**src/rtl/pipeline_ctrl_pkg.sv**
```systemverilog
// Shared types for the pipeline hazard/stall sequencer: FSM state encoding
// and the PC source select codes.
package pa_pkg;

  typedef enum logic [1:0] {
    S_RUN   = 2'd0,
    S_IMISS = 2'd1,
    S_DMISS = 2'd2,
    S_MUL   = 2'd3
  } ctrl_state_t;

  localparam logic [1:0] PC_SEQ = 2'd0;
  localparam logic [1:0] PC_BR  = 2'd1;
  localparam logic [1:0] PC_EXC = 2'd2;

endpackage

```
**src/rtl/pipeline_ctrl_stall_counter.sv**
```systemverilog
// Saturating down-counter that times the multi-cycle multiply hold.
// Supports load, decrement, clear and exposes a zero flag.
module stall_counter #(
  parameter int W = 3
) (
  input  logic         clk,
  input  logic         reset,
  input  logic         clr_i,
  input  logic         load_i,
  input  logic [W-1:0] load_val_i,
  input  logic         dec_i,
  output logic         zero_o
);

  logic [W-1:0] cnt_q;
  logic [W-1:0] cnt_d;

  always_comb begin
    cnt_d = cnt_q;
    if (clr_i) begin
      cnt_d = '0;
    end else if (load_i) begin
      cnt_d = load_val_i;
    end else if (dec_i && (cnt_q != '0)) begin
      cnt_d = cnt_q - 1'b1;
    end
  end

  // NOTE: registers update with non-blocking assignments so every flop samples pre-edge values.
  always_ff @(posedge clk) begin
    if (reset) begin
      cnt_q <= '0;
    end else begin
      cnt_q <= cnt_d;
    end
  end

  assign zero_o = (cnt_q == '0);

endmodule

```
**src/rtl/pipeline_ctrl.sv**
```systemverilog
// Hazard/stall sequencer for the 5-stage core: drives write enables and
// synchronous clears of the PC and the four inter-stage registers.
module pipeline_ctrl
  import pa_pkg::*;
#(
  parameter int MUL_LAT = 5
) (
  input  logic       clk,
  input  logic       reset,
  input  logic       icache_miss,
  input  logic       icache_ready,
  input  logic       dcache_miss,
  input  logic       dcache_ready,
  input  logic       mul_start,
  input  logic       load_use,
  input  logic       branch_taken,
  input  logic       exception,
  output logic       pc_wr,
  output logic [1:0] pc_sel,
  output logic       wr_if_id,
  output logic       wr_id_ex,
  output logic       wr_ex_mem,
  output logic       wr_mem_wb,
  output logic       flush_if_id,
  output logic       flush_id_ex,
  output logic       flush_ex_mem,
  output logic       flush_mem_wb,
  output logic       busy
);

  localparam int CW = $clog2(MUL_LAT);
  localparam logic [CW-1:0] MUL_LOAD = CW'(MUL_LAT - 2);

  ctrl_state_t state_q;
  ctrl_state_t state_d;
  logic        cnt_load;
  logic        cnt_dec;
  logic        cnt_clr;
  logic        cnt_zero;
  logic        imiss_act;

  stall_counter #(.W(CW)) u_stall_counter (
    .clk        (clk),
    .reset      (reset),
    .clr_i      (cnt_clr),
    .load_i     (cnt_load),
    .load_val_i (MUL_LOAD),
    .dec_i      (cnt_dec),
    .zero_o     (cnt_zero)
  );

  // An outstanding fetch miss keeps stalling until its data returns.
  assign imiss_act = (state_q == S_RUN) ? icache_miss : ~icache_ready;

  // NOTE: every output and next-state signal gets a default first, so no path can infer a latch.
  always_comb begin
    state_d      = state_q;
    cnt_load     = 1'b0;
    cnt_dec      = 1'b0;
    cnt_clr      = 1'b0;
    pc_wr        = 1'b1;
    pc_sel       = PC_SEQ;
    wr_if_id     = 1'b1;
    wr_id_ex     = 1'b1;
    wr_ex_mem    = 1'b1;
    wr_mem_wb    = 1'b1;
    flush_if_id  = 1'b0;
    flush_id_ex  = 1'b0;
    flush_ex_mem = 1'b0;
    flush_mem_wb = 1'b0;

    if (reset) begin
      state_d      = S_RUN;
      cnt_clr      = 1'b1;
      pc_wr        = 1'b0;
      wr_if_id     = 1'b0;
      wr_id_ex     = 1'b0;
      wr_ex_mem    = 1'b0;
      wr_mem_wb    = 1'b0;
      flush_if_id  = 1'b1;
      flush_id_ex  = 1'b1;
      flush_ex_mem = 1'b1;
      flush_mem_wb = 1'b1;
    end else if (exception) begin
      state_d      = S_RUN;
      cnt_clr      = 1'b1;
      pc_sel       = PC_EXC;
      flush_if_id  = 1'b1;
      flush_id_ex  = 1'b1;
      flush_ex_mem = 1'b1;
      flush_mem_wb = 1'b1;
    end else begin
      case (state_q)
        S_DMISS: begin
          if (dcache_ready) begin
            state_d = S_RUN;
          end else begin
            pc_wr        = 1'b0;
            wr_if_id     = 1'b0;
            wr_id_ex     = 1'b0;
            wr_ex_mem    = 1'b0;
            flush_mem_wb = 1'b1;
          end
        end
        S_MUL: begin
          if (dcache_miss) begin
            // EX/MEM is held, so the multiply result survives the data miss.
            state_d      = S_DMISS;
            cnt_clr      = 1'b1;
            pc_wr        = 1'b0;
            wr_if_id     = 1'b0;
            wr_id_ex     = 1'b0;
            wr_ex_mem    = 1'b0;
            flush_mem_wb = 1'b1;
          end else if (!cnt_zero) begin
            cnt_dec      = 1'b1;
            pc_wr        = 1'b0;
            wr_if_id     = 1'b0;
            wr_id_ex     = 1'b0;
            flush_ex_mem = 1'b1;
          end else begin
            state_d = S_RUN;
            cnt_clr = 1'b1;
          end
        end
        default: begin
          if (dcache_miss) begin
            state_d      = S_DMISS;
            pc_wr        = 1'b0;
            wr_if_id     = 1'b0;
            wr_id_ex     = 1'b0;
            wr_ex_mem    = 1'b0;
            flush_mem_wb = 1'b1;
          end else if (mul_start) begin
            state_d      = S_MUL;
            cnt_load     = 1'b1;
            pc_wr        = 1'b0;
            wr_if_id     = 1'b0;
            wr_id_ex     = 1'b0;
            flush_ex_mem = 1'b1;
          end else if (branch_taken) begin
            // Redirect abandons any in-flight fetch, including a load-use victim in ID.
            state_d     = S_RUN;
            pc_sel      = PC_BR;
            flush_if_id = 1'b1;
            flush_id_ex = 1'b1;
          end else begin
            if (load_use) begin
              pc_wr       = 1'b0;
              wr_if_id    = 1'b0;
              flush_id_ex = 1'b1;
            end else if (imiss_act) begin
              pc_wr       = 1'b0;
              flush_if_id = 1'b1;
            end
            if (state_q == S_RUN) begin
              state_d = icache_miss ? S_IMISS : S_RUN;
            end else begin
              state_d = icache_ready ? S_RUN : S_IMISS;
            end
          end
        end
      endcase
    end
  end

  always_ff @(posedge clk) begin
    if (reset) begin
      state_q <= S_RUN;
    end else begin
      state_q <= state_d;
    end
  end

  assign busy = (state_q != S_RUN);

endmodule

```
**config.mk**
```make
export PLATFORM = asap7
export DESIGN_NAME = pipeline_ctrl
export DESIGN_NICKNAME = d
export VERILOG_FILES = /design/src/rtl/pipeline_ctrl_pkg.sv /design/src/rtl/pipeline_ctrl_stall_counter.sv /design/src/rtl/pipeline_ctrl.sv
export SDC_FILE = /design/constraint.sdc
export NUM_CORES = 1
export LEC_CHECK = 0
export ABC_AREA = 1
export BUFFER_PORTS_ARGS = -buffer_cell BUFx2_ASAP7_75t_R
export CAP_MARGIN = 20
export CORE_UTILIZATION = 28
export CORNER = BC
export CTS_BUF_LIST = BUFx8_ASAP7_75t_R
export DETAILED_ROUTE_END_ITERATION = 16
export GPL_TIMING_DRIVEN = 0
export HOLD_SLACK_MARGIN = 12.0
export PLACE_DENSITY = 0.56
export SYNTH_ARGS = -nofsm -noshare
export SYNTH_HDL_FRONTEND = slang
export SYNTH_SLANG_ARGS = --single-unit
```
**constraint.sdc**
```tcl
# times in ps, capacitances in fF
create_clock -name clk -period 210 [get_ports clk]
set_input_delay 10.5 -clock clk [delete_from_list [all_inputs] [get_ports clk]]
set_output_delay 10.5 -clock clk [all_outputs]
set_load 2 [all_outputs]
```
# [Word level (Yosys, flattened, before mapping)]
# Cells that the tools add are included.
[word_totals] regBits=5 inputBits=10 out_inout_bits=12 wordCells=104
[classes] n_addsub=1 n_eq_ne=4 n_mux=84 bitwise=1 n_reduce_logical=11
[ops] cell="$mux W1" n=70
[ops] cell="$mux W2" n=9
[ops] cell="$pmux W1 S2" n=4
[ops] cell="$reduce_or A2 Y1" n=3
[ops] cell="$eq A2 B2 Y1 const B" n=2
[ops] cell="$pmux W2 S2" n=1
[ops] cell="$reduce_bool A2 Y1" n=2
[ops] cell="$logic_not A3 Y1" n=1
[ops] cell="$ne A3 B3 Y1 const B" n=1
[ops] cell="$reduce_bool A3 Y1" n=1
[ops] cell="$reduce_or A3 Y1" n=1
[ops] cell="$sub A3 B1 Y3 const B" n=1
[ops] cell="$logic_not A2 Y1" n=1
[ops] cell="$ne A2 B2 Y1 const B" n=1
[ops] cell="$reduce_and A2 Y1" n=1
[ops] cell="$logic_and A1 B1 Y1" n=1
[ops] cell="$not A1 Y1" n=1

# [Longest topological paths before layout]
# Gate-level depths: netlist of the first run.
[depth] ltp_word=10 depth_mapped=7

# [By module]
# Synthesis of the first run repeated with hierarchy kept, for this count alone.
[unflattened] cells_unflattened=81 hier_area_um2=8.908
[by_module_without_submodules] module="pipeline_ctrl" n_inst=1 cells_per_inst=56 area_each_um2=5.861 seq_area_each_um2=0.583
[by_module_without_submodules] module="stall_counter" n_inst=1 cells_per_inst=25 area_each_um2=3.047 seq_area_each_um2=0.875

# [Least setup slack after synthesis of the first run]
# OpenSTA, ideal clock, no wires.
[synth_timing] path_type="reg2reg" from="reg state_q[1]" to="reg u_stall_counter.cnt_q[2]" setup_ps=15.2 arrival_ps=134.2 path_slack_ps=60.5 stages_incl_launch_ff=6 path_cell_list="DFFHQNx1 -> NOR3x2 -> NAND2x2 -> NOR2x2 -> AND2x2 -> NOR2x2"
[synth_between] elab_chain_cells=6
[synth_rtl] item="start: declaration" line_no="pipeline_ctrl.sv:34" source="ctrl_state_t state_q;"
[synth_rtl] item="start signal: assignment" line_no="pipeline_ctrl.sv:171" source="state_q <= state_d;"
[synth_rtl] item="$eq A2 B2 Y1" line_no="pipeline_ctrl.sv:93" source="case (state_q)"
[synth_rtl] item="$reduce_or A2 Y1 (no line)"
[synth_rtl] item="$mux W1" line_no="pipeline_ctrl.sv:93"
[synth_rtl] item="$mux W1" line_no="pipeline_ctrl.sv:84" source="end else if (exception) begin"
[synth_rtl] item="$mux W1" line_no="pipeline_ctrl.sv:72" source="if (reset) begin"
[synth_rtl] item="$reduce_or A3 Y1 (no line)"
[synth_rtl] item="end signal: assignment" line_no="pipeline_ctrl_stall_counter.sv:34" source="cnt_q <= cnt_d;"
[synth_rtl] item="end: declaration" line_no="pipeline_ctrl_stall_counter.sv:15" source="logic [W-1:0] cnt_q;"
# Parallel ways exist; a longest one is shown, timed or not.
# A chain may end at the register's enable or synchronous reset.

# [Worst setup path in the final report of the first run]
[layout_timing] from="reg state_q[1]" to="out pc_wr"
[layout_between] elab_chain_cells=10
[layout_rtl] item="$logic_not A2 Y1" line_no="pipeline_ctrl.sv:53" source="assign imiss_act = (state_q == S_RUN) ? icache_miss : ~icache_ready;"
[layout_rtl] item="$mux W1" line_no="pipeline_ctrl.sv:53"
[layout_rtl] item="$mux W1" line_no="pipeline_ctrl.sv:152" source="end else if (imiss_act) begin"
[layout_rtl] item="$mux W1" line_no="pipeline_ctrl.sv:148" source="if (load_use) begin"
[layout_rtl] item="$mux W1" line_no="pipeline_ctrl.sv:141" source="end else if (branch_taken) begin"
[layout_rtl] item="$mux W1" line_no="pipeline_ctrl.sv:134" source="end else if (mul_start) begin"
[layout_rtl] item="$mux W1" line_no="pipeline_ctrl.sv:127" source="if (dcache_miss) begin"
[layout_rtl] item="$pmux W1 S2 (*)" line_no="pipeline_ctrl.sv:93"
[layout_rtl] item="$mux W1 (*)" line_no="pipeline_ctrl.sv:84"
[layout_rtl] item="$mux W1 (*)" line_no="pipeline_ctrl.sv:72"
[layout_rtl] item="end: declaration" line_no="pipeline_ctrl.sv:18" source="output logic pc_wr,"
# Mark *: on every way between the ends. The rest lies on a longest branch, timed or not.

==> results.txt, run 1 <==
- The flow ran to the end, and the final reports show no timing, DRC or antenna violations.
- The final count of hold timing violations was 0.
- Worst hold slack after final layout: 14.07 ps
* Most common library cell in the layout ignoring fill and taps: BUFx2_ASAP7_75t_R
* Area of the core: 30.33 µm²
- Via count of the first global-routing pass: 720
* Internal power summed over all cells: 0.0001230 W
- Sum of buffers and inverters on the critical path: 1
* Setup repair after global routing missed its margin: no
* Routed wire per std cell: 1.122 µm
- Synthesis inferred 5 register bits.
- Seq pwr share: 0.232
- Commonest cells after routing, fill and taps aside: BUFx2_ASAP7_75t_R (24), INVx1_ASAP7_75t_R (12), NAND2x1_ASAP7_75t_R (9), AOI21x1_ASAP7_75t_R (7)
* Arrival time worst endpoint: 193 ps
- Setup violations remaining at the end of the flow were counted as 0.
- Share of power burned in combinational logic: 0.284
* Switching power total: 0.00004838 W
* Fin crit share: 0.9681
- Multi-input combinational cell area: 6.546 µm²
- Clock insertion delay at the later pin of the skew report: 31 ps
- The most numerous cell type found on the critical path is NAND2x2_ASAP7_75t_R.
* Average via count per standard cell: 5.000
- In this run the post-CTS setup repair buffer count came out at 0.
* Pwr per Cell Area: 13820 mW/mm²
- Main area contributors after synthesis: DFFHQNx1_ASAP7_75t_R (16%), NOR2x2_ASAP7_75t_R (9.8%), AOI21x1_ASAP7_75t_R (9.2%), NAND2x1_ASAP7_75t_R (8.8%), NAND2x2_ASAP7_75t_R (8.2%)
- Fraction of the yosys area taken by sequential cells: 0.1634
* Slowest Stage Delay on Critical Path: 60 ps
- In the global route stage, M3 resource usage came out at 0.06634.
* Standard cell with the maximum stage delay on the critical path: DFFHQNx1_ASAP7_75t_R
* All-layer global routing usage: 0.03794
- Maximum fanout encountered on the critical timing path: 5
* Final HPWL from detailed placement: 146.3 µm
* Largest voltage drop on the vdd net: 6154 µV
* Total power consumption of the routed design: 0.0001714 W
- Critical path capture point type: output pin
- Number of nets with antenna violations after detailed routing: 0
- After global routing, the most crowded layer is M2.
* Skew final: 0.4518 ps
- Summed over all cells, the static leakage comes to 7.433 nW.
- Averaged over all synthesized cells, the footprint is 0.1129 µm².
- The clock period could shrink to 203.3 ps.
* Die width: 7.645 µm
- From bottom edge to top edge, the die measures 7.645 µm.
- Type of element launching the critical path: flop
- Type of the worst min-delay path: in2reg
- The die covers 58.45 µm².
- CP required: 200 ps
* PostCTS Resize Cnt: 0
- H-tree lvl count: 1
* Start-to-end type of the worst setup path: reg2out
* Syn Inst Count: 79
- Cell type group with the largest total delay on the critical path: simple AND/OR/NAND/NOR gates
- Effective utilization at floorplan: 0.2942
- During placement, the flow inserted port buffers numbering 21.
* Register clock-pin slew on the reported worst setup and hold paths: 7 ps
* Aggregate negative setup slack: 0 ps
- The first global-routing pass estimated 294 µm of wire.
- Clock buffer count from CTS: 3
- Area overhead of the layout relative to synthesis: 39.05%
- After floorplanning, the core was divided into 20 placement rows.
- Storage cell area: 1.458 µm²
- Pin count of the biggest net entering global routing: 9
- For this run, global-route usage on M2 was measured as 0.08360.
- For this run, the detailed router's first-pass iteration total came to 1.
- The number of antenna diodes in the final layout is 0.
* Maximum capacitance violations: 0
* Post-synthesis cell type with the largest combined area: DFFHQNx1_ASAP7_75t_R
* Switch share: 0.2822
- Buffer type at the clock tree root: BUFx8_ASAP7_75t_R
- Summed over all layers, the routed wires come to 165 µm.
- After filler insertion, the fill cell instance count of the layout stands at 163.
- In the final layout, the share of cells above drive strength 1 is 0.4953.
- For this design, the sink count on the clock tree is 5.
- Drt first-iter violations: 0
- Tightest slew margin relative to the limit: 0.8136
- Count of nets after finishing: 118
* Number of distinct library cells after synthesis: 19
- Walking the worst path, the cells encountered are NOR3x2, NAND2x2, NAND2x2, OAI21x1, NOR2x2, BUFx2.
- Yosys warning count: 1
- CTS max path bufs: 2
- Highest attainable clock frequency: 4.919 GHz
- Total via count in the routed design: 735
* Syn_nets: 89
- For this run, global-route usage on M4 was measured as 0.01837.
- TritonCTS built the clock tree.
- Number of ports placed on the die boundary: 22
* Drt drc: 0
* Clock power frac: 0.485
- Final Wtd Congestion: 0.4568
- Cell area after synthesis: 8.923 µm²
* Remaining global-route overflow: 0
* Fraction of synthesized cell area taken by the top area cell type: 0.1634
- At the pin with the least slew margin, the transition time is 59.64 ps.
- The final-report max-slew violation count is 0.
-- metal layers --
| layer | routed length (µm) | vias up |
|---|---|---|
| M4 | 13 | 16 |
| M5 | 10 | 0 |
| M7 | 0 | - |
| M6 | 0 | 0 |
| M2 | 67 | 386 |
| M3 | 73 | 33 |
| M1 | - | 300 |
-- synth_stat cells, drive strengths merged --
cell type and count:
NAND2 14, AO21 6, DFFHQN 5, AND3 3, AND2 3, INV 18, NOR3 2, AOI21 7
NOR2 11, NAND3 2, OA21 3, OAI21 5
-- flip-flops by register name, summed over array words and instances (netlist names) --
| name | cells |
|---|---|
| u_stall_counter.cnt_q | 3 |
| state_q | 2 |
-- power groups by stage --
stage	logic (W)	clock network (W)	registers [W]
after floorplan	0.0000326	0	0.0000403
after global placement	0.0000473	0	0.0000404
after detailed placement	0.0000475	0	0.0000404
after CTS	0.0000490	0.0000845	0.0000397
after global routing	0.0000509	0.0000864	0.0000398
final	0.0000486	0.0000831	0.0000397
-- path summary, 6_finish.rpt --
kind                            cells after the start  slack (ps)                       end                startpoint
worst max register to register                      5          57  u_stall_counter.cnt_q[2]                state_q[1]
worst max-delay path                                6           7                     pc_wr                state_q[1]
worst min register to register                      3          53  u_stall_counter.cnt_q[1]  u_stall_counter.cnt_q[1]
worst min-delay path                                3          14                state_q[1]                 exception
-- cell families after synthesis --
kind of cell / after synthesis / synth area share
AOI/OAI and AO/OA: 21 / 0.2500
buffers and inverters: 18 / 0.1029
and+or+nand+nor: 35 / 0.4837
DFF: 5 / 0.1634
-- tightest hold or removal path, cell delays in order --
cell and delay [ps]:
BUFx2_ASAP7_75t_R 14, NOR2x2_ASAP7_75t_R 14, OA21x2_ASAP7_75t_R 16
-- repair_timing --
action                                  CTS  global route
hold buffers                              3             0
endpoints found under the hold margin     1             0
endpoints found under the setup margin    0             0
-- area by class of cell --
cell class,count,area share
well taps,40,0.09401
clock inverters,1,0.003525
clock buffers,3,0.04230
flip-flops and latches,5,0.1175
inverters,18,0.07403
repair buffers,24,0.1410
multi-input cells,56,0.5276
-- metrics by stage --
| step | util | worst slack, ps | area (µm²) | instances |
|---|---|---|---|---|
| floorplan | - | 60.52 | 8.923 | 79 |
| global placement | 0.3832 | 41.85 | 11.62 | 140 |
| detailed placement | 0.3832 | 40.37 | 11.62 | 140 |
| CTS | 0.4091 | 7.283 | 12.41 | 147 |
| global route | 0.4091 | 1.895 | 12.41 | 147 |
| finish | 0.4091 | 6.703 | 12.41 | 147 |
Power figures use the tool's default switching activity.
==> run 2: changes to the inputs <==
Settings changed: BUFFER_PORTS_ARGS -buffer_cell BUFx2_ASAP7_75t_R to not set, CORE_UTILIZATION 28 to 54, DONT_BUFFER_PORTS set to 1, PLACE_DENSITY 0.56 to 0.78.
Clock period 210 ps to 200 ps, I/O delays scaled along.
==> run 2 against run 1 <==
Effect of this change:
- die area shrank 37%
- non-clock buffer count decreased by 14
- register-to-register slack got worse by 22 ps
- worst setup slack better by 4.9 ps
- hold slack worse by 1.5 ps
- power down 0.36%
- flip-flop and latch count is the same
- sequential share of layout area is 1.5 points higher
- critical path depth shrank 1
- final cell count shrank 18%
- first-iteration DRC count up 4
- critical endpoint unchanged
==> results.txt, run 2 (synthesis results as in run 1) <==
- Buffer type at the clock tree root: BUFx8_ASAP7_75t_R (unchanged)
- The number of inserted diodes came to 0 (unchanged).
- The worst path required time was 190 ps (was 200 ps).
- Number of placement rows: 14 (was 20)
* Routed wire per std cell: 1.347 µm (was 1.122 µm)
- Setup repair after global routing missed its margin: no (unchanged).
- The arrival time reported for the critical path endpoint is 178 ps (was 193 ps).
- Outcome: finished, final reports clean (unchanged).
* Maximum fanout encountered on the critical timing path: 5 (unchanged)
- The largest net degree at the start of global routing came to 8 (was 9).
* Drt first-iter violations: 4 (was 0)
- Counting I/O delays and the setup requirement, the final critical path takes 188.4 ps.
* Drt drc: 0 (unchanged)
- The worst slew slack as a fraction of its limit was 0.8092 (was 0.8136).
- DR WL M4: 15 µm (was 13 µm)
- Final HPWL from detailed placement: 129.2 µm (was 146.3 µm)
* Vertical extent of the die: 6.064 µm (was 7.645 µm)
* Die width: 6.064 µm (was 7.645 µm)
- The final-report max-slew violation count is 0 (unchanged).
* Setup violators final: 0 (unchanged)
* Total power consumption of the routed design: 0.0001708 W (was 0.0001714 W)
- The initial core utilization came to 0.5907 (was 0.2942).
- The routed length on M3 was 84 µm (was 73 µm).
- The placer congestion estimate came to 0.5021 (was 0.4568).
- The share of power burned in registers was 0.244 (was 0.232).
- The final setup TNS is 0 ps (unchanged).
- Final Hold Viols: 0 (unchanged)
* Number of nets with antenna violations after detailed routing: 0 (unchanged)
- The number of port buffers is 0 (was 21).
* Cell depth of the worst flop-to-flop path: 8 (was 5)
* Fraction of final layout cells with drive strength greater than 1: 0.4194 (was 0.4953)
- Register ranked first by flip-flop count: u_stall_counter.cnt_q (unchanged)
- The share of power burned in the clock network came to 0.513 (was 0.485).
* Internal power summed over all cells: 0.0001235 W (was 0.0001230 W)
* Skew final: 0.3987 ps (was 0.4518 ps)
- The number of H-tree levels is 1 (unchanged).
* Highest attainable clock frequency: 5.308 GHz
- Remaining global-route overflow: 0 (unchanged)
- The power per standard cell area came to 15480 mW/mm² (was 13820 mW/mm²).
* Area of the core: 15.10 µm² (was 30.33 µm²)
- Share of power burned in combinational logic: 0.243 (was 0.284)
- Area overhead of the layout relative to synthesis: 23.69% (was 39.05%)
- Clock buffer count from CTS: 3 (unchanged)
- The CTS tree was done (unchanged).
- Total via count in the routed design: 647 (was 735)
* Most common library cell in the layout ignoring fill and taps: INVx1_ASAP7_75t_R (was BUFx2_ASAP7_75t_R)
- The category of the most critical setup path was reg2out (unchanged).
- Switching power total: 0.00004730 W (was 0.00004838 W)
- Leading registers by flop count: u_stall_counter.cnt_q x3, state_q x2 (unchanged)
* CTS max path bufs: 2 (unchanged)
* Type of element launching the critical path: flop (unchanged)
- The total track usage is 0.06249 (was 0.03794).
* Average via count per standard cell: 5.347 (was 5.000)
- The leakage power came to 6.767 nW (was 7.433 nW).
- Sum of routed wire segments on M2: 51 µm (was 67 µm)
- Critical path capture point type: output pin (unchanged)
- The number of top-level pins came to 22 (unchanged).
* Fin crit share: 0.9420
- Count of nets after finishing: 104 (was 118)
- Routed Wire Length: 163 µm (was 165 µm)
* Via count of the first global-routing pass: 716 (was 720)
- The transition time at the pin with the least slew margin came to 61.07 ps (was 59.64 ps).
- Sink Count: 5 (unchanged)
* Max FFs per register: 3 (unchanged)
- Switch share: 0.2769 (was 0.2822)
- The global-route wire length before repair came to 283 µm (was 294 µm).
* Critical path capture point: pc_wr (unchanged)
* Commonest cells after routing, fill and taps aside: INVx1_ASAP7_75t_R (12), BUFx2_ASAP7_75t_R (10), NAND2x1_ASAP7_75t_R (9), AOI21x1_ASAP7_75t_R (7) (was BUFx2_ASAP7_75t_R (24), INVx1_ASAP7_75t_R (12), NAND2x1_ASAP7_75t_R (9), AOI21x1_ASAP7_75t_R (7))
- The startpoint of the worst-slack reg-to-reg timing path is state_q[1] (unchanged).
- Detailed-router iteration count before antenna repair: 3 (was 1)
- Maximum capacitance violations: 0 (unchanged)
- The start point of the critical path was state_q[1] (unchanged).
* Largest voltage drop on the vdd net: 3863 µV (was 6154 µV)
* Register-to-register setup slack: 35 ps (was 57 ps)
* Clock insertion delay at the later pin of the skew report: 31 ps (about the same)
* Area of the die: 36.77 µm² (was 58.45 µm²)
* Type of the worst min-delay path: in2reg (unchanged)
* Register clock-pin slew on the reported worst setup and hold paths: 7 ps (about the same)
- The destination of the worst register-to-register timing path was state_q[0] (was u_stall_counter.cnt_q[2]).
-- run 2: changes by cell type in the layout (fill, tap and decap cells not counted) --
cell,before,now
BUFx2_ASAP7_75t_R,24,10
-- run 2: worst min path at each step --
stage / endpoint / start / slack (ps) / cells after the start
detailed placement: state_q[0] / mul_start / 13 / 2
finish: state_q[1] / mul_start / 13 / 3
global route: state_q[1] / mul_start / 13 / 3
floorplan: state_q[0] / mul_start / 12 / 2
CTS: state_q[1] / mul_start / 12 / 3
global placement: state_q[0] / mul_start / 12 / 2
-- run 2: repair_timing --
action                                 4_1_cts  5_1_grt
endpoints found under the hold margin        5        0
setup buffers                                0        0
hold buffers                                10        0
setup endpoints to repair                    0        0
resized for setup                            0        0
-- run 2: area by class of cell --
type                       instances  area, µm²
clock inverter                     1    0.04374
clock buffer                       3     0.5249
timing repair buffer              10     0.7290
inverter                          18     0.9185
sequential                         5      1.458
fill                              86      4.068
multi-input combinational         56      6.546
tap                               28     0.8165
-- run 2: layer usage --
layer	up-vias	GRT usage	part of all wire
M6	0	0	0
M3	36	0.1399	0.52
M2	325	0.1065	0.31
M7	-	0	0
M4	14	0.03699	0.092
M5	0	0.01963	0.061
M1	272	-	-
-- run 2: power by group through the flow --
stage | sequential (W) | combinational, W | clock, W
2_1_floorplan | 0.0000423 | 0.0000342 | 0
3_3_place_gp | 0.0000424 | 0.0000362 | 0
3_5_place_dp | 0.0000425 | 0.0000365 | 0
4_1_cts | 0.0000418 | 0.0000417 | 0.0000876
5_1_grt | 0.0000418 | 0.0000436 | 0.0000903
6_report | 0.0000417 | 0.0000415 | 0.0000876
-- run 2: through the flow --
| stage | setup slack, ps | hold slack [ps] | std cells | instance area, µm² | util |
|---|---|---|---|---|---|
| finish | 11.60 | 12.56 | 121 | 11.04 | 0.7307 |
| global route | 3.770 | 13.43 | 121 | 11.04 | 0.7307 |
| CTS | 9.919 | 12.40 | 121 | 11.04 | 0.7307 |
| detailed placement | 44.46 | 12.83 | 107 | 9.739 | 0.6448 |
| global placement | 44.96 | 12.45 | 107 | 9.739 | 0.6448 |
| floorplan | 50.52 | 11.67 | 79 | 8.923 | - |
-- run 2: critical path: stages (launching register included) --
cell,delay (ps)
DFFHQNx1_ASAP7_75t_R,60
NOR3x2_ASAP7_75t_R,30
NAND2x2_ASAP7_75t_R,17
NAND2x2_ASAP7_75t_R,10
OAI21x1_ASAP7_75t_R,17
NOR2x2_ASAP7_75t_R,11
==> run 3: changes to the inputs <==
Settings changed: CAP_MARGIN 20 to 5, CORE_UTILIZATION 54 to 33, PLACE_DENSITY 0.78 to 0.55, SETUP_SLACK_MARGIN set to 5.0.
==> run 3 against run 2 <==
Effect of this change:
- fmax rose by 3.2%
- sequential share of layout area down 0.076 points
- core utilization down 28 points
- critical path depth grew 1
- hold slack worse by 0.28 ps
- combinational power is 1% lower
- highest routed layer unchanged
- via count grew 2.0%
- register-to-register slack improved by 6 ps
- largest cell class unchanged
- non-clock buffer count fell by 1
- clock skew grew 0.087 ps
- power fell by 0.53%
- flip-flop and latch count stayed put
==> results.txt, run 3 (synthesis results as in run 1) <==
* Switching power total: 0.00004648 W (was 0.00004730 W)
* Buffer type at the clock tree root: BUFx8_ASAP7_75t_R (unchanged)
* Leakage power total: 6.746 nW (was 6.767 nW)
* Effective utilization at floorplan: 0.3579 (was 0.5907)
- H-tree lvl count: 1 (unchanged)
* TritonCTS clock tree: done (unchanged)
- The total track usage came to 0.04243 (was 0.06249).
* Worst Max-Slew Pin Slew: 49.87 ps (was 61.07 ps)
* Commonest cells after routing, fill and taps aside: INVx1_ASAP7_75t_R (12), NAND2x1_ASAP7_75t_R (9), BUFx2_ASAP7_75t_R (9), AOI21x1_ASAP7_75t_R (7) (was INVx1_ASAP7_75t_R (12), BUFx2_ASAP7_75t_R (10), NAND2x1_ASAP7_75t_R (9), AOI21x1_ASAP7_75t_R (7))
- Fraction of final layout cells with drive strength greater than 1: 0.4239 (was 0.4194)
- The highest ir drop seen on vdd was 5082 µV (was 3863 µV).
- Internal power summed over all cells: 0.0001234 W (was 0.0001235 W)
- The fraction of power spent switching nets was 0.2736 (was 0.2769).
- The biggest fanout along the worst timing path was 6 (was 5).
* Arrival time worst endpoint: 172 ps (was 178 ps)
- The max-capacitance violation count came to 0 (unchanged).
- The total iterations of the first detailed-routing run came to 2 (was 3).
- The most common cell after layout, fill and taps aside was INVx1_ASAP7_75t_R (unchanged).
* Drt drc: 0 (unchanged)
- Outcome: finished, final reports clean (unchanged).
- Buffers added on ports: 0 (unchanged)
- Tightest slew margin relative to the limit: 0.8442 (was 0.8092)
- Seq pwr share: 0.247 (was 0.244)
* Pin count of the biggest net entering global routing: 8 (unchanged)
- Number of ports placed on the die boundary: 22 (unchanged)
* Final HPWL from detailed placement: 134.7 µm (was 129.2 µm)
* Count of final max-slew check failures: 0 (unchanged)
- The category of the most critical setup path is reg2out (unchanged).
- Register ranked first by flip-flop count: u_stall_counter.cnt_q (unchanged)
- The count of antenna-violating nets left after detailed routing came to 0 (unchanged).
- The final setup violation count came to 0 (unchanged).
* Count of nets after finishing: 103 (was 104)
- Pwr per Cell Area: 15150 mW/mm² (was 15480 mW/mm²)
* Drt first-iter violations: 3 (was 4)
- The kind of start point of the critical path was a flop (unchanged).
- Total via count in the routed design: 660 (was 647)
* CP required: 190 ps (about the same)
* CTS max path bufs: 2 (unchanged)
- Remaining global-route overflow: 0 (unchanged)
- Via count of the first global-routing pass: 665 (was 716)
- The total routed wirelength was 164 µm (was 163 µm).
* Register clock-pin slew on the reported worst setup and hold paths: 7 ps (about the same)
- Average via count per standard cell: 5.156 (was 5.347)
- Critical path capture point type: output pin (unchanged)
- Setup repair after global routing missed its margin: no (unchanged).
- Die width: 7.199 µm (was 6.064 µm)
- The clock buffer count from CTS was 3 (unchanged).
- Area of the die: 51.83 µm² (was 36.77 µm²)
- The count of clock tree sinks is 5 (unchanged).
- Aggregate negative setup slack: 0 ps (unchanged)
* Type of the worst min-delay path: in2reg (unchanged)
- The layout overhead on the synthesized area is 25.65% (was 23.69%).
- Vertical extent of the die: 7.199 µm (was 6.064 µm)
* Highest attainable clock frequency: 5.480 GHz (was 5.308 GHz)
- Number of placement rows: 18 (was 14)
- The later-pin clock latency in the skew report was 31 ps (about the same).
* Routed wire per std cell: 1.281 µm (was 1.347 µm)
- Final Hold Viols: 0 (unchanged)
- The number of flip-flops in the largest register was 3 (unchanged).
- The fraction of the core area covered by cells at the end of the flow was 0.4497 (was 0.7307).
- Clock power frac: 0.512 (was 0.513)
- Area of the core: 24.93 µm² (was 15.10 µm²)
- The logic gate share of total power came to 0.241 (was 0.243).
- Time the worst path needs with I/O delays and setup: 182.5 ps (was 188.4 ps)
- The global-route wire length before repair was 274 µm (was 283 µm).
* Count of inserted antenna diode cells: 0 (unchanged)
- The worst-case clock skew was 0.4857 ps (was 0.3987 ps).
- Final Wtd Congestion: 0.4698 (was 0.5021)
- The fraction of the cycle the final worst path needs is 0.9124 (was 0.9420).
- Leading registers by flop count: u_stall_counter.cnt_q x3, state_q x2 (unchanged).
## run 3: changes by cell type in the layout (fill, tap and decap cells not counted), sizes merged
| cell | before | now |
|---|---|---|
| BUF | 13 | 12 |
## run 3: routing by layer
metal / wire length [µm] / vias to the layer above / GRT usage
M7: 0 / - / 0
M6: 0 / 0 / 0
M5: 13 / 0 / 0.01508
M4: 14 / 15 / 0.02213
M3: 69 / 36 / 0.07433
M2: 67 / 339 / 0.09729
M1: - / 270 / -
## run 3: through the flow
stage | instances | area, µm² | power (W) | setup slack, ps | hold slack [ps]
global placement | 115 | 9.973 | 0.00007892 | 42.04 | 12.75
finish | 128 | 11.21 | 0.0001699 | 17.51 | 12.29
floorplan | 79 | 8.923 | 0.00007652 | 50.52 | 11.67
global route | 128 | 11.21 | 0.0001752 | 11.41 | 14.88
detailed placement | 115 | 9.973 | 0.00007915 | 42.42 | 13.03
CTS | 128 | 11.20 | 0.0001719 | 9.678 | 12.29
## run 3: timing repair
action                                  4_1_cts  5_1_grt
gates resized for setup                       0        1
endpoints found under the setup margin        0        1
hold buffers                                  9        0
setup buffers                                 0        0
hold endpoints to repair                      5        0
## run 3: critical path, stage by stage (launching register included)
cell	delay, ps
DFFHQNx1_ASAP7_75t_R	51
NAND3x2_ASAP7_75t_R	29
INVx2_ASAP7_75t_R	11
NAND2x2_ASAP7_75t_R	10
NAND2x2_ASAP7_75t_R	10
OAI21x1_ASAP7_75t_R	17
NOR2x2_ASAP7_75t_R	11
## run 3: layout make-up
cell class | count | area [µm²]
Inverter | 18 | 0.9185
Multi-Input combinational cell | 56 | 6.546
Tap cell | 36 | 1.050
Sequential cell | 5 | 1.473
Timing Repair Buffer | 9 | 0.6561
Clock inverter | 1 | 0.04374
Fill cell | 139 | 13.72
Clock buffer | 3 | 0.5249
## run 3: power groups by stage
stage                     Combinational [W]  Sequential [W]  Clock (W)
final                             0.0000409       0.0000419  0.0000870
after global routing              0.0000430       0.0000420  0.0000901
after CTS                         0.0000415       0.0000418  0.0000885
after detailed placement          0.0000366       0.0000426          0
after global placement            0.0000364       0.0000426          0
after floorplan                   0.0000342       0.0000423          0
## run 3: worst paths after layout
check	from	endpoint	slack [ps]	cells after the start
worst max-delay path	u_stall_counter.cnt_q[0]	pc_wr	18	6
worst min-delay path	mul_start	u_stall_counter.cnt_q[0]	12	4
worst max register to register	u_stall_counter.cnt_q[0]	u_stall_counter.cnt_q[1]	41	6
worst min register to register	u_stall_counter.cnt_q[0]	u_stall_counter.cnt_q[0]	56	2
